===== src/rtl/nova_io_pio_timer_pkg.sv =====
// Shared PIO bus definitions: widths, register selects, control codes, decoded-function bundle.
package nova_io_pio_timer_pkg;

    localparam int unsigned DEV_W  = 6;
    localparam int unsigned SEL_W  = 2;
    localparam int unsigned CTL_W  = 2;
    localparam int unsigned ADR_W  = DEV_W + SEL_W;
    localparam int unsigned DATA_W = 16;

    // Flag bit positions in bus (bit 0 = MSB) numbering.
    localparam int unsigned BIT_BUSY = 14;
    localparam int unsigned BIT_DONE = 15;

    typedef enum logic [SEL_W-1:0] {
        SEL_CTL = 2'b00,
        SEL_A   = 2'b01,
        SEL_B   = 2'b10,
        SEL_C   = 2'b11
    } sel_e;

    typedef enum logic [CTL_W-1:0] {
        CTL_NOP   = 2'b00,
        CTL_START = 2'b01,
        CTL_CLEAR = 2'b10,
        CTL_PULSE = 2'b11
    } ctl_e;

    // One-hot decoded bus function for the current strobe.
    typedef struct packed {
        logic wr_a;
        logic wr_b;
        logic wr_c;
        logic rd_a;
        logic rd_b;
        logic rd_c;
        logic rd_flag;
        logic start;
        logic clear;
        logic pulse;
    } pio_fn_t;

endpackage


===== src/rtl/nova_io_pio_timer_if.sv =====
// Nova PIO device bus; bit 0 is the MSB on address and data.
interface nova_io_pio_timer_if;
    import nova_io_pio_timer_pkg::*;

    logic              bs_stb;
    logic              bs_we;
    logic [0:ADR_W-1]  bs_adr;
    logic [0:DATA_W-1] bs_din;
    logic [0:DATA_W-1] bs_dout;

    modport master (output bs_stb, output bs_we, output bs_adr, output bs_din, input  bs_dout);
    modport slave  (input  bs_stb, input  bs_we, input  bs_adr, input  bs_din, output bs_dout);
endinterface


===== src/rtl/nova_io_pio_timer_decode.sv =====
// Device-code match and PIO function decode, shared by PIO devices.
module nova_io_pio_decode
    import nova_io_pio_timer_pkg::*;
#(
    parameter logic [DEV_W-1:0] DEV_CODE = 6'o21
) (
    input  logic             bs_stb,
    input  logic             bs_we,
    input  logic [0:ADR_W-1] bs_adr,
    input  logic [CTL_W-1:0] ctl,
    output pio_fn_t          fn_c
);

    logic hit;
    sel_e sel;

    // Decode a strobe addressed to this device into one function strobe.
    always_comb begin
        fn_c = '0;
        hit  = bs_stb && (bs_adr[0:DEV_W-1] == DEV_CODE);
        sel  = sel_e'(bs_adr[DEV_W:ADR_W-1]);
        if (hit) begin
            if (bs_we) begin
                unique case (sel)
                    SEL_CTL: begin
                        fn_c.start = (ctl == CTL_START);
                        fn_c.clear = (ctl == CTL_CLEAR);
                        fn_c.pulse = (ctl == CTL_PULSE);
                    end
                    SEL_A:   fn_c.wr_a = 1'b1;
                    SEL_B:   fn_c.wr_b = 1'b1;
                    SEL_C:   fn_c.wr_c = 1'b1;
                    default: ;
                endcase
            end else begin
                unique case (sel)
                    SEL_CTL: fn_c.rd_flag = 1'b1;
                    SEL_A:   fn_c.rd_a    = 1'b1;
                    SEL_B:   fn_c.rd_b    = 1'b1;
                    SEL_C:   fn_c.rd_c    = 1'b1;
                    default: ;
                endcase
            end
        end
    end

endmodule


===== src/rtl/nova_io_pio_timer.sv =====
// Nova PIO interval timer: prescaled down-counter, done/busy flags, interrupt, register reads.
module nova_io_pio_timer
    import nova_io_pio_timer_pkg::*;
#(
    parameter logic [DEV_W-1:0] DEV_CODE = 6'o21,
    parameter int unsigned      CNT_W    = 16,
    parameter int unsigned      PRE_W    = 16
) (
    input  logic                pclk,
    input  logic                prst,
    nova_io_pio_timer_if.slave  bus,
    output logic                intr
);

    pio_fn_t fn_c;

    logic              busy_q, busy_d;
    logic              done_q, done_d;
    logic              int_en_q, int_en_d;
    logic              intr_q, intr_d;
    logic [CNT_W-1:0]  reload_a_q, reload_a_d;
    logic [PRE_W-1:0]  reload_b_q, reload_b_d;
    logic [CNT_W-1:0]  cnt_q, cnt_d;
    logic [PRE_W-1:0]  pre_q, pre_d;
    logic [0:DATA_W-1] dout_q, dout_d;

    nova_io_pio_decode #(.DEV_CODE(DEV_CODE)) u_decode (
        .bs_stb (bus.bs_stb),
        .bs_we  (bus.bs_we),
        .bs_adr (bus.bs_adr),
        .ctl    (bus.bs_din[DATA_W-CTL_W:DATA_W-1]),
        .fn_c   (fn_c)
    );

    // Next state: read mux on pre-update values, register writes, control, prescale/count.
    always_comb begin
        busy_d     = busy_q;
        done_d     = done_q;
        int_en_d   = int_en_q;
        reload_a_d = reload_a_q;
        reload_b_d = reload_b_q;
        cnt_d      = cnt_q;
        pre_d      = pre_q;
        dout_d     = '0;
        intr_d     = done_q & int_en_q;

        if (fn_c.rd_flag) begin
            dout_d[BIT_BUSY] = busy_q;
            dout_d[BIT_DONE] = done_q;
        end
        if (fn_c.rd_a) dout_d = DATA_W'(cnt_q);
        if (fn_c.rd_b) dout_d = DATA_W'(pre_q);
        if (fn_c.rd_c) dout_d = DATA_W'({int_en_q, busy_q, done_q});

        if (fn_c.wr_a) reload_a_d = CNT_W'(bus.bs_din);
        if (fn_c.wr_b) reload_b_d = PRE_W'(bus.bs_din);
        if (fn_c.wr_c) int_en_d   = bus.bs_din[DATA_W-1];

        // Control writes take priority over the count in the same cycle.
        if (fn_c.start) begin
            cnt_d  = reload_a_q;
            pre_d  = reload_b_q;
            busy_d = 1'b1;
            done_d = 1'b0;
        end else if (fn_c.clear) begin
            busy_d = 1'b0;
            done_d = 1'b0;
        end else if (fn_c.pulse) begin
            done_d = 1'b0;
        end else if (busy_q) begin
            if (pre_q == '0) begin
                pre_d = reload_b_q;
                if (cnt_q == CNT_W'(1)) begin
                    cnt_d  = '0;
                    busy_d = 1'b0;
                    done_d = 1'b1;
                end else begin
                    cnt_d = cnt_q - CNT_W'(1);
                end
            end else begin
                pre_d = pre_q - PRE_W'(1);
            end
        end
    end

    // State registers with asynchronous active-low reset.
    always_ff @(posedge pclk or negedge prst) begin
        if (!prst) begin
            busy_q     <= 1'b0;
            done_q     <= 1'b0;
            int_en_q   <= 1'b0;
            intr_q     <= 1'b0;
            reload_a_q <= '0;
            reload_b_q <= '0;
            cnt_q      <= '0;
            pre_q      <= '0;
            dout_q     <= '0;
        end else begin
            busy_q     <= busy_d;
            done_q     <= done_d;
            int_en_q   <= int_en_d;
            intr_q     <= intr_d;
            reload_a_q <= reload_a_d;
            reload_b_q <= reload_b_d;
            cnt_q      <= cnt_d;
            pre_q      <= pre_d;
            dout_q     <= dout_d;
        end
    end

    assign bus.bs_dout = dout_q;
    assign intr        = intr_q;

endmodule


===== src/flat_wrapper.sv =====
// flat-port wrapper written by rule: the top's interface ports become plain ports
module nova_io_pio_timer_flat import nova_io_pio_timer_pkg::*;
#(
    parameter logic [DEV_W-1:0] DEV_CODE = 6'o21,
    parameter int unsigned      CNT_W    = 16,
    parameter int unsigned      PRE_W    = 16
)
  (pclk, prst, intr, bus_bs_stb, bus_bs_we, bus_bs_adr, bus_bs_din, bus_bs_dout);
  nova_io_pio_timer_if bus_i ();
  input  logic pclk;
  input  logic prst;
  output logic intr;
  input wire logic [$bits(bus_i.bs_stb)-1:0] bus_bs_stb;
  input wire logic [$bits(bus_i.bs_we)-1:0] bus_bs_we;
  input wire logic [$bits(bus_i.bs_adr)-1:0] bus_bs_adr;
  input wire logic [$bits(bus_i.bs_din)-1:0] bus_bs_din;
  output wire logic [$bits(bus_i.bs_dout)-1:0] bus_bs_dout;
  assign bus_i.bs_stb = bus_bs_stb;
  assign bus_i.bs_we = bus_bs_we;
  assign bus_i.bs_adr = bus_bs_adr;
  assign bus_i.bs_din = bus_bs_din;
  assign bus_bs_dout = bus_i.bs_dout;
  nova_io_pio_timer #(.DEV_CODE(DEV_CODE), .CNT_W(CNT_W), .PRE_W(PRE_W)) u_core (.pclk(pclk), .prst(prst), .bus(bus_i), .intr(intr));
endmodule

===== config.mk =====
export PLATFORM = ihp-sg13g2
export DESIGN_NAME = nova_io_pio_timer_flat
export DESIGN_NICKNAME = d
export VERILOG_FILES = /design/src/rtl/nova_io_pio_timer_pkg.sv /design/src/rtl/nova_io_pio_timer_if.sv /design/src/rtl/nova_io_pio_timer_decode.sv /design/src/rtl/nova_io_pio_timer.sv /design/src/flat_wrapper.sv
export SDC_FILE = /design/constraint.sdc
export NUM_CORES = 1
export LEC_CHECK = 0
export BUFFER_PORTS_ARGS = -buffer_cell sg13g2_buf_2
export CAP_MARGIN = 20
export CORE_UTILIZATION = 55
export CTS_CLUSTER_DIAMETER = 80
export DETAILED_ROUTE_END_ITERATION = 8
export PLACE_DENSITY = 0.86
export SYNTH_ARGS = -nofsm -noshare
export SYNTH_HDL_FRONTEND = slang
export SYNTH_SLANG_ARGS = --single-unit

===== constraint.sdc =====
create_clock -name pclk -period 2.1 [get_ports pclk]
set_clock_uncertainty 0.2 [all_clocks]
set_input_delay 0.105 -clock pclk [delete_from_list [all_inputs] [get_ports pclk]]
set_output_delay 0.105 -clock pclk [all_outputs]
set_load 0.005 [all_outputs]

==> results.json, run 1 <==
{
  "syn_inst": 477,
  "cts-resized-gates": 0,
  "num_rows": 31,
  "avgSynthCellArea_um2": 17.0,
  "drt-wirelength-per-cell_um": 27.8,
  "grt_antenna_before_repair": 0,
  "crit_required_ps": 2100,
  "post-cts-setup-buffers": 0,
  "violations": "fanout limit",
  "nWellTaps": 0,
  "path_class": "flop to flop",
  "cts_root_buf": "buf_4",
  "worstSetupEndpoint": "u_core.pre_q[6]",
  "layout_min_cycle_time_ps": 1970,
  "dpl_worst_slack_ps": 195,
  "drive_gt1_share_pct": 13.7,
  "drv_fanout": 1,
  "synth_most_common_cell": "dfrbpq_1",
  "synth_common_cells": "dfrbpq_1 (84), o21ai_1 (64), inv_1 (46)",
  "fin_tns_setup_ps": 0,
  "cellPowerDensity_nw_per_um2": 354,
  "clkLatencyLatePin_ps": 340,
  "r2r_end": "u_core.pre_q[6]",
  "max_freq_mhz": 507,
  "start_util_pct": 57.3,
  "ys_warn_count": 1,
  "synth_top_cell_by_area": "dfrbpq_1",
  "status": "finished with violations",
  "ir_drop_uv": 4820,
  "ant_nets": 0,
  "cp.arrival_ps": 1970,
  "h-tree-depth": 4,
  "period_share_pct": 93.9,
  "die_h_um": 157,
  "cpMaxStageDelayCell": "o21ai_1",
  "cts_tree": "done",
  "critPathLaunch": "u_core.pre_q[0]",
  "nFillCells": 658,
  "grt_setup_unrepaired": "no",
  "routed_wl_um": 16500,
  "multi_input_area_um2": 3270,
  "drt-pass1-iter-count": 5,
  "path_cells": "nor4_2 > nand4_1 > o21ai_1 > o21ai_1 > a22oi_1",
  "hold_path_class": "input pin to flop",
  "tightest_slew_ps": 410,
  "core_area_um2": 14200,
  "diodes": 0,
  "globalRouteTotalUtil_pct": 9.51,
  "r2r.worst_path.cells": 5,
  "fin_nets": 610,
  "boundaryPins": 45,
  "netlist-cell-type-count": 34,
  "grt_pass1_wl_um": 26300,
  "syn_nets": 505,
  "fin_area_um2": 9340,
  "cts_sinks": 84,
  "setup_viol": 0,
  "ys_ff_latch": 84,
  "die-area_um2": 24500,
  "slew_viol_final": 0,
  "dp_hpwl_um": 12400,
  "io_buffer_count": 44,
  "r2r-start": "u_core.pre_q[0]",
  "vias": 4066,
  "viasPerCell": 6.87,
  "crit_path_frequent_cell": "o21ai_1",
  "drc": 0,
  "synth_area_um2": 8120,
  "cpPeakStageDelay_ps": 430,
  "grt_pass1_vias": 3917,
  "cts.clk_slew.worst_paths_ps": 40,
  "rrSetupSlack_ps": 130,
  "cp-start-kind": "flop",
  "ys_seq_area_share_pct": 50.7,
  "critPathMaxFanout": 8,
  "clock_path_buffers": 2,
  "final-seq-area_um2": 4120,
  "ys.flop_type": "dfrbpq_1",
  "setup_ws_ps": 128,
  "hold_violations": 0,
  "grt_max_degree": 17,
  "synthToLayoutAreaGrowth_pct": 15.0,
  "gp_congestion": 0.481,
  "yosys.area.top_type_share_pct": 50.7,
  "cap_violations": 0,
  "drtIter0Drc": 427,
  "numCtsBuffers": 17,
  "ys_top_cells_by_area": "dfrbpq_1 (51%), mux2_1 (7.6%), o21ai_1 (7.1%)",
  "p_leak_nw": 367,
  "maxSlewHeadroom_pct": 83.7,
  "grt_overflow_total": 0,
  "die_x_um": 157,
  "worstSetupEndpointType": "flop",
  "placedInstanceArea_um2": 8490
}
==> metal layers <==
layer / GRT usage (%) / wire length (µm) / vias up / part of all wire (%)
Metal5: 0 / 58 / - / 0.35
Metal3: 13.7 / 6740 / 260 / 41
Metal4: 0.653 / 1430 / 6 / 8.7
Metal1: - / - / 1985 / -
Metal2: 25.1 / 8240 / 1815 / 50
==> report_power, final <==
group	internal, mW	total, mW	switching [mW]
Combinational	0.0639	0.128	0.0640
Sequential	2.13	2.15	0.0188
Clock	0.592	1.03	0.433
==> cells by family (layout without fill, tap and decap cells) <==
family          after synthesis  count (layout)  synth area share, %
flops                        84              84                 50.7
buf+inv                      89             204                 9.07
simple gates                129             129                 15.3
compound gates              141             141                 17.4
mux                          34              34                 7.60
==> critical path: cells and delay by family, from the launching register on <==
family | cells | cell delay, ps
flip-flops | 1 | 250
AO/OA/AOI/OAI | 3 | 680
AND/OR/NAND/NOR | 2 | 700
==> how the worst min path moves through the flow <==
| stage | cells past startpoint | slack (ps) | endpoint | start |
|---|---|---|---|---|
| detailed placement | 3 | 80 | u_core.reload_b_q[4] | bus_bs_din[4] |
| floorplan | 0 | 0.6 | u_core.bus.bs_dout[0] | prst |
| CTS | 5 | 5 | u_core.int_en_q | bus_bs_adr[3] |
| global placement | 3 | 70 | u_core.reload_b_q[4] | bus_bs_din[4] |
| global route | 5 | 4 | u_core.int_en_q | bus_bs_adr[3] |
| finish | 5 | 30 | u_core.int_en_q | bus_bs_adr[3] |
==> state kept, by name, summed over array words and instances, names as in the netlist <==
register,flops
u_core.bus.bs_dout,16
u_core.intr,1
u_core.busy_q,1
u_core.pre_q,16
u_core.cnt_q,16
u_core.int_en_q,1
u_core.reload_b_q,16
u_core.reload_a_q,16
u_core.done_q,1
==> layout by cell type, fill, tap and decap left out, types with 8 or more instances in the layout <==
| cell | instances |
|---|---|
| dfrbpq_1 | 84 |
| o21ai_1 | 64 |
| inv_1 | 58 |
| buf_1 | 52 |
| buf_2 | 51 |
| mux2_1 | 34 |
| a22oi_1 | 32 |
| a21oi_1 | 29 |
| nand2_1 | 26 |
| dlygate4sd3_1 | 24 |
| nand4_1 | 21 |
| nor2_1 | 21 |
| nand3_1 | 16 |
| buf_8 | 16 |
| nor3_1 | 8 |
==> repair_timing <==
action                                 in CTS  in global routing
endpoints found under the hold margin      59                  0
hold buffers                               24                  0
setup endpoints to repair                   0                  0
==> stage by stage <==
step	hold WS [ps]	power, mW	util [%]	std cells
2_1_floorplan	0.567	2.23	-	477
3_3_place_gp	69.4	2.26	59.9	539
3_5_place_dp	75.7	2.27	59.9	539
4_1_cts	5.18	3.31	65.9	592
5_1_grt	3.86	3.40	65.9	592
6_report	26.6	3.30	65.9	592
==> layout make-up <==
cell class | instances | area share, %
Clock buffer | 17 | 4.20
Sequential cell | 84 | 44.1
Clock inverter | 12 | 0.699
Multi-Input combinational cell | 304 | 35.0
Inverter | 48 | 2.84
Timing Repair Buffer | 127 | 13.2
(Power assumes the default switching activity.)
==> run 2: changes to the inputs <==
clock period = 1.9 ns   (was 2.1 ns; I/O delays follow)
==> results.json, run 2 (synthesis gave the netlist of run 1 again) <==
{
  "status": "finished with violations",
  "violations": "fanout limit",
  "synthToLayoutAreaGrowth_pct": 18.5,
  "dp.cells": 550,
  "critPathLaunch": "u_core.pre_q[11]",
  "io_buffer_count": 44,
  "cellPowerDensity_nw_per_um2": 381,
  "gp_congestion": 0.481,
  "worstSetupEndpoint": "u_core.cnt_q[15]",
  "viasPerCell": 7.04,
  "drc": 0,
  "drive_gt1_share_pct": 14.4,
  "worstSetupEndpointType": "flop",
  "max_freq_mhz": 546,
  "cp.arrival_ps": 1840,
  "final_common_cell": "dfrbpq_1",
  "busiest_layer": "Metal2",
  "metal4_usage_pct": 0.523,
  "drv_fanout": 1,
  "stdcell_count": 617,
  "whs_path_depth": 6,
  "grt_use_metal3_pct": 14.2,
  "grt_antenna_before_repair": 0,
  "critPathTopFamily": "simple AND/OR/NAND/NOR gates",
  "slew_viol_final": 0,
  "cpPeakStageDelay_ps": 300,
  "cts_sinks": 84,
  "critPathMaxFanout": 8,
  "ant_nets": 0,
  "rrSetupSlack_ps": 70,
  "path_class": "flop to flop",
  "power_frac_clock_pct": 30.9,
  "setup_viol": 0,
  "path_cells": "nor4_1 > and4_1 > nand3_1 > a21oi_2 > buf_2 > a22oi_1",
  "die-area_um2": 24500,
  "start_util_pct": 57.3,
  "cts.clk_slew.worst_paths_ps": 40,
  "hold_violations": 0,
  "path_depth": 6,
  "clkLatencyLatePin_ps": 340,
  "setup_ws_ps": 69.9,
  "fin_nets": 635,
  "dp_hpwl_um": 12600,
  "cts_root_buf": "buf_4",
  "die_x_um": 157,
  "clock_path_buffers": 2,
  "swShare_pct": 15.7,
  "core_area_um2": 14200,
  "cap_violations": 0,
  "cp-start-kind": "flop",
  "period_share_pct": 96.3,
  "dpl_worst_slack_ps": 67.2,
  "globalRouteTotalUtil_pct": 10.1,
  "path_buf_inv": 1,
  "vias": 4346,
  "layout_common_cells": "dfrbpq_1 (84), o21ai_1 (64), buf_1 (61)",
  "hold_path_class": "input pin to flop",
  "drt-wirelength-per-cell_um": 29.1,
  "die_h_um": 157,
  "cts_tree": "done",
  "combPwrFrac_pct": 4.3,
  "cpMaxStageDelayCell": "nor4_1",
  "hold_ws_ps": 45.9,
  "routed_wl_um": 17900,
  "h-tree-depth": 4,
  "maxSlewHeadroom_pct": 88.3,
  "p_leak_nw": 356,
  "grtUsagemetal2_pct": 27.4,
  "sequentialPowerShare_pct": 64.8,
  "cts-resized-gates": 0,
  "diodes": 0,
  "grt_overflow_total": 0,
  "nWellTaps": 0,
  "layout_min_cycle_time_ps": 1830,
  "grt_pass1_vias": 4107,
  "tightest_slew_ps": 294,
  "numCtsBuffers": 17,
  "crit_required_ps": 1910,
  "r2r_end": "u_core.cnt_q[15]",
  "fin_tns_setup_ps": 0,
  "r2r.worst_path.cells": 6,
  "ir_drop_uv": 6440,
  "num_rows": 31,
  "grt_max_degree": 17,
  "boundaryPins": 45,
  "p_int_mw": 3.09,
  "drtIter0Drc": 495,
  "drt-pass1-iter-count": 5,
  "p_sw_mw": 0.575,
  "grt_pass1_wl_um": 28100,
  "r2r-start": "u_core.pre_q[11]"
}
-- run 2: changes by cell type in the layout (fill, tap and decap cells not counted) --
cell / before / now
buf_1: 52 / 61
dlygate4sd3_1: 24 / 32
buf_2: 51 / 57
buf_4: 1 / 2
buf_8: 16 / 17
-- run 2: area by class of cell --
| class | instances | area, µm² |
|---|---|---|
| sequential | 84 | 4120 |
| timing repair buffer | 152 | 1520 |
| clock buffer | 17 | 392 |
| multi-input combinational | 304 | 3270 |
| inverter | 48 | 265 |
| fill | 624 | 4550 |
| clock inverter | 12 | 65.3 |
-- run 2: power groups by stage --
| stage | clock network, mW | logic, mW | registers, mW |
|---|---|---|---|
| 2_1_floorplan | 0 | 0.0785 | 2.39 |
| 3_3_place_gp | 0 | 0.106 | 2.40 |
| 3_5_place_dp | 0 | 0.112 | 2.40 |
| 4_1_cts | 1.13 | 0.149 | 2.38 |
| 5_1_grt | 1.21 | 0.171 | 2.38 |
| 6_report | 1.13 | 0.157 | 2.38 |
-- run 2: routing by layer --
layer   vias up  routed length, µm
Metal1     2035                  -
Metal3      351               7020
Metal4        7               2120
Metal5        -                 33
Metal2     1953               8770
-- run 2: worst min-delay path by stage --
stage                  startpoint               endpoint  slack (ps)
detailed placement  bus_bs_din[3]   u_core.reload_b_q[3]          70
global route           bus_bs_stb  u_core.bus.bs_dout[0]          60
finish                 bus_bs_stb  u_core.bus.bs_dout[0]          50
floorplan                    prst  u_core.bus.bs_dout[0]          -9
CTS                    bus_bs_stb  u_core.bus.bs_dout[0]          30
global placement    bus_bs_din[3]   u_core.reload_b_q[3]          60
-- run 2: stage by stage --
stage               instance area [µm²]  utilization, %  total power, mW
global placement                   8600            60.7             2.50
global route                       9630            67.9             3.76
finish                             9630            67.9             3.67
detailed placement                 8600            60.7             2.51
floorplan                          8120               -             2.47
CTS                                9580            67.6             3.66
-- run 2: tightest hold or removal path, cell delays in order --
cell     delay, ps
buf_2           60
nor2b_1         70
nand4_1         80
nor2_1         120
a22oi_1         90
inv_1           30
-- run 2: repair_timing --
action / CTS / global route
endpoints found under the setup margin: 0 / 23
setup buffers: 0 / 6
hold buffers: 32 / 0
hold endpoints to repair: 48 / 0
==> run 3: changes to the inputs <==
BUFFER_PORTS_ARGS = -buffer_cell sg13g2_buf_4   (was -buffer_cell sg13g2_buf_2)
==> results.json, run 3 (synthesis gave the netlist of run 1 again) <==
{
  "status": "finished with violations",
  "violations": "fanout limit",
  "start_util_pct": 57.3,
  "final_common_cell": "dfrbpq_1",
  "slew_viol_final": 0,
  "path_class": "input pin to flop",
  "globalRouteTotalUtil_pct": 9.60,
  "period_share_pct": 94.9,
  "maxSlewHeadroom_pct": 81.4,
  "whs_path_depth": 6,
  "numCtsBuffers": 17,
  "ant_nets": 0,
  "fin_nets": 618,
  "vias": 4175,
  "nWellTaps": 0,
  "clock_path_buffers": 2,
  "drt-wirelength-per-cell_um": 28.1,
  "gp_congestion": 0.532,
  "setup_viol": 0,
  "cellPowerDensity_nw_per_um2": 377,
  "nFillCells": 638,
  "post-cts-setup-buffers": 0,
  "die_x_um": 157,
  "worstSetupEndpointType": "flop",
  "layout_common_cells": "dfrbpq_1 (84), o21ai_1 (64), inv_1 (58)",
  "routed_wl_um": 16800,
  "clkLatencyLatePin_ps": 340,
  "boundaryPins": 45,
  "dp_hpwl_um": 12400,
  "num_rows": 31,
  "diodes": 0,
  "core_area_um2": 14200,
  "hold_path_class": "input pin to flop",
  "r2r-start": "u_core.pre_q[10]",
  "die_h_um": 157,
  "layout_min_cycle_time_ps": 1800,
  "grt_overflow_total": 0,
  "grt_setup_unrepaired": "no",
  "cts-resized-gates": 0,
  "grt_max_degree": 17,
  "p_leak_nw": 354,
  "cts_root_buf": "buf_4",
  "h-tree-depth": 4,
  "ir_drop_uv": 10400,
  "fin_tns_setup_ps": 0,
  "cp-start-kind": "input pin",
  "drc": 0,
  "viasPerCell": 6.96,
  "synthToLayoutAreaGrowth_pct": 19.4,
  "tightest_slew_ps": 467,
  "r2r.worst_path.cells": 6,
  "grt_antenna_before_repair": 0,
  "fin_util_pct": 68.4,
  "cts_tree": "done",
  "max_freq_mhz": 554,
  "grt_pass1_vias": 3978,
  "drv_fanout": 1,
  "cp.arrival_ps": 1800,
  "die-area_um2": 24500,
  "drtIter0Drc": 490,
  "drive_gt1_share_pct": 14.2,
  "critPathMaxFanout": 8,
  "crit_required_ps": 1900,
  "io_buffer_count": 44,
  "critPathLaunch": "bus_bs_adr[3]",
  "cts_sinks": 84,
  "cap_violations": 0,
  "hp-start": "bus_bs_stb",
  "grt_pass1_wl_um": 26600,
  "hold_violations": 0,
  "cts.clk_slew.worst_paths_ps": 30,
  "drt-pass1-iter-count": 5
}
## run 3: worst paths after layout
kind / to / slack [ps]
max reg2reg: u_core.pre_q[14] / 220
max: u_core.cnt_q[5] / 100
min: u_core.bus.bs_dout[2] / 30
min in group asynchronous: u_core.busy_q / 150
max in group asynchronous: u_core.pre_q[5] / 790
min reg2reg: u_core.intr / 100
## run 3: power by group
group | internal [mW] | total (mW) | switching (mW)
Combinational | 0.0862 | 0.159 | 0.0725
Clock | 0.654 | 1.12 | 0.467
Sequential | 2.35 | 2.37 | 0.0201
## run 3: worst max-delay path, stage by stage
cell and delay [ps]:
dlygate4sd3_1 360, buf_4 80, nor4_2 270, nand4_1 330
buf_1 220, buf_1 180, a21oi_1 100, o21ai_1 60
a22oi_1 100
## run 3: per-stage QoR
step | setup slack [ps] | power (mW) | hold WS, ps | instances | instance area [µm²]
floorplan | 325 | 2.47 | -9.43 | 477 | 8120
global placement | 210 | 2.52 | 59.4 | 545 | 8820
detailed placement | 166 | 2.52 | 63.5 | 545 | 8820
CTS | 189 | 3.66 | 15.5 | 600 | 9700
global route | 14.3 | 3.75 | 27.8 | 600 | 9700
finish | 96.0 | 3.65 | 32.1 | 600 | 9700
## run 3: final cells by class
cell class                      count  area (µm²)  share of cell area (%)
Inverter                           48         265                    2.73
Timing Repair Buffer              135        1590                    16.4
Clock buffer                       17         392                    4.04
Clock inverter                     12        65.3                   0.674
Sequential cell                    84        4120                    42.4
Multi-Input combinational cell    304        3270                    33.7
## run 3: metal layers
layer | GRT usage (%) | wire [µm] | up-vias
Metal5 | 0 | 113 | -
Metal4 | 0.672 | 1350 | 12
Metal3 | 13.7 | 6780 | 261
Metal2 | 25.5 | 8590 | 1898
Metal1 | - | - | 2004
## run 3: what timing repair did
action	4_1_cts	5_1_grt
hold buffers	26	0
endpoints found under the setup margin	0	1
hold endpoints to repair	54	0
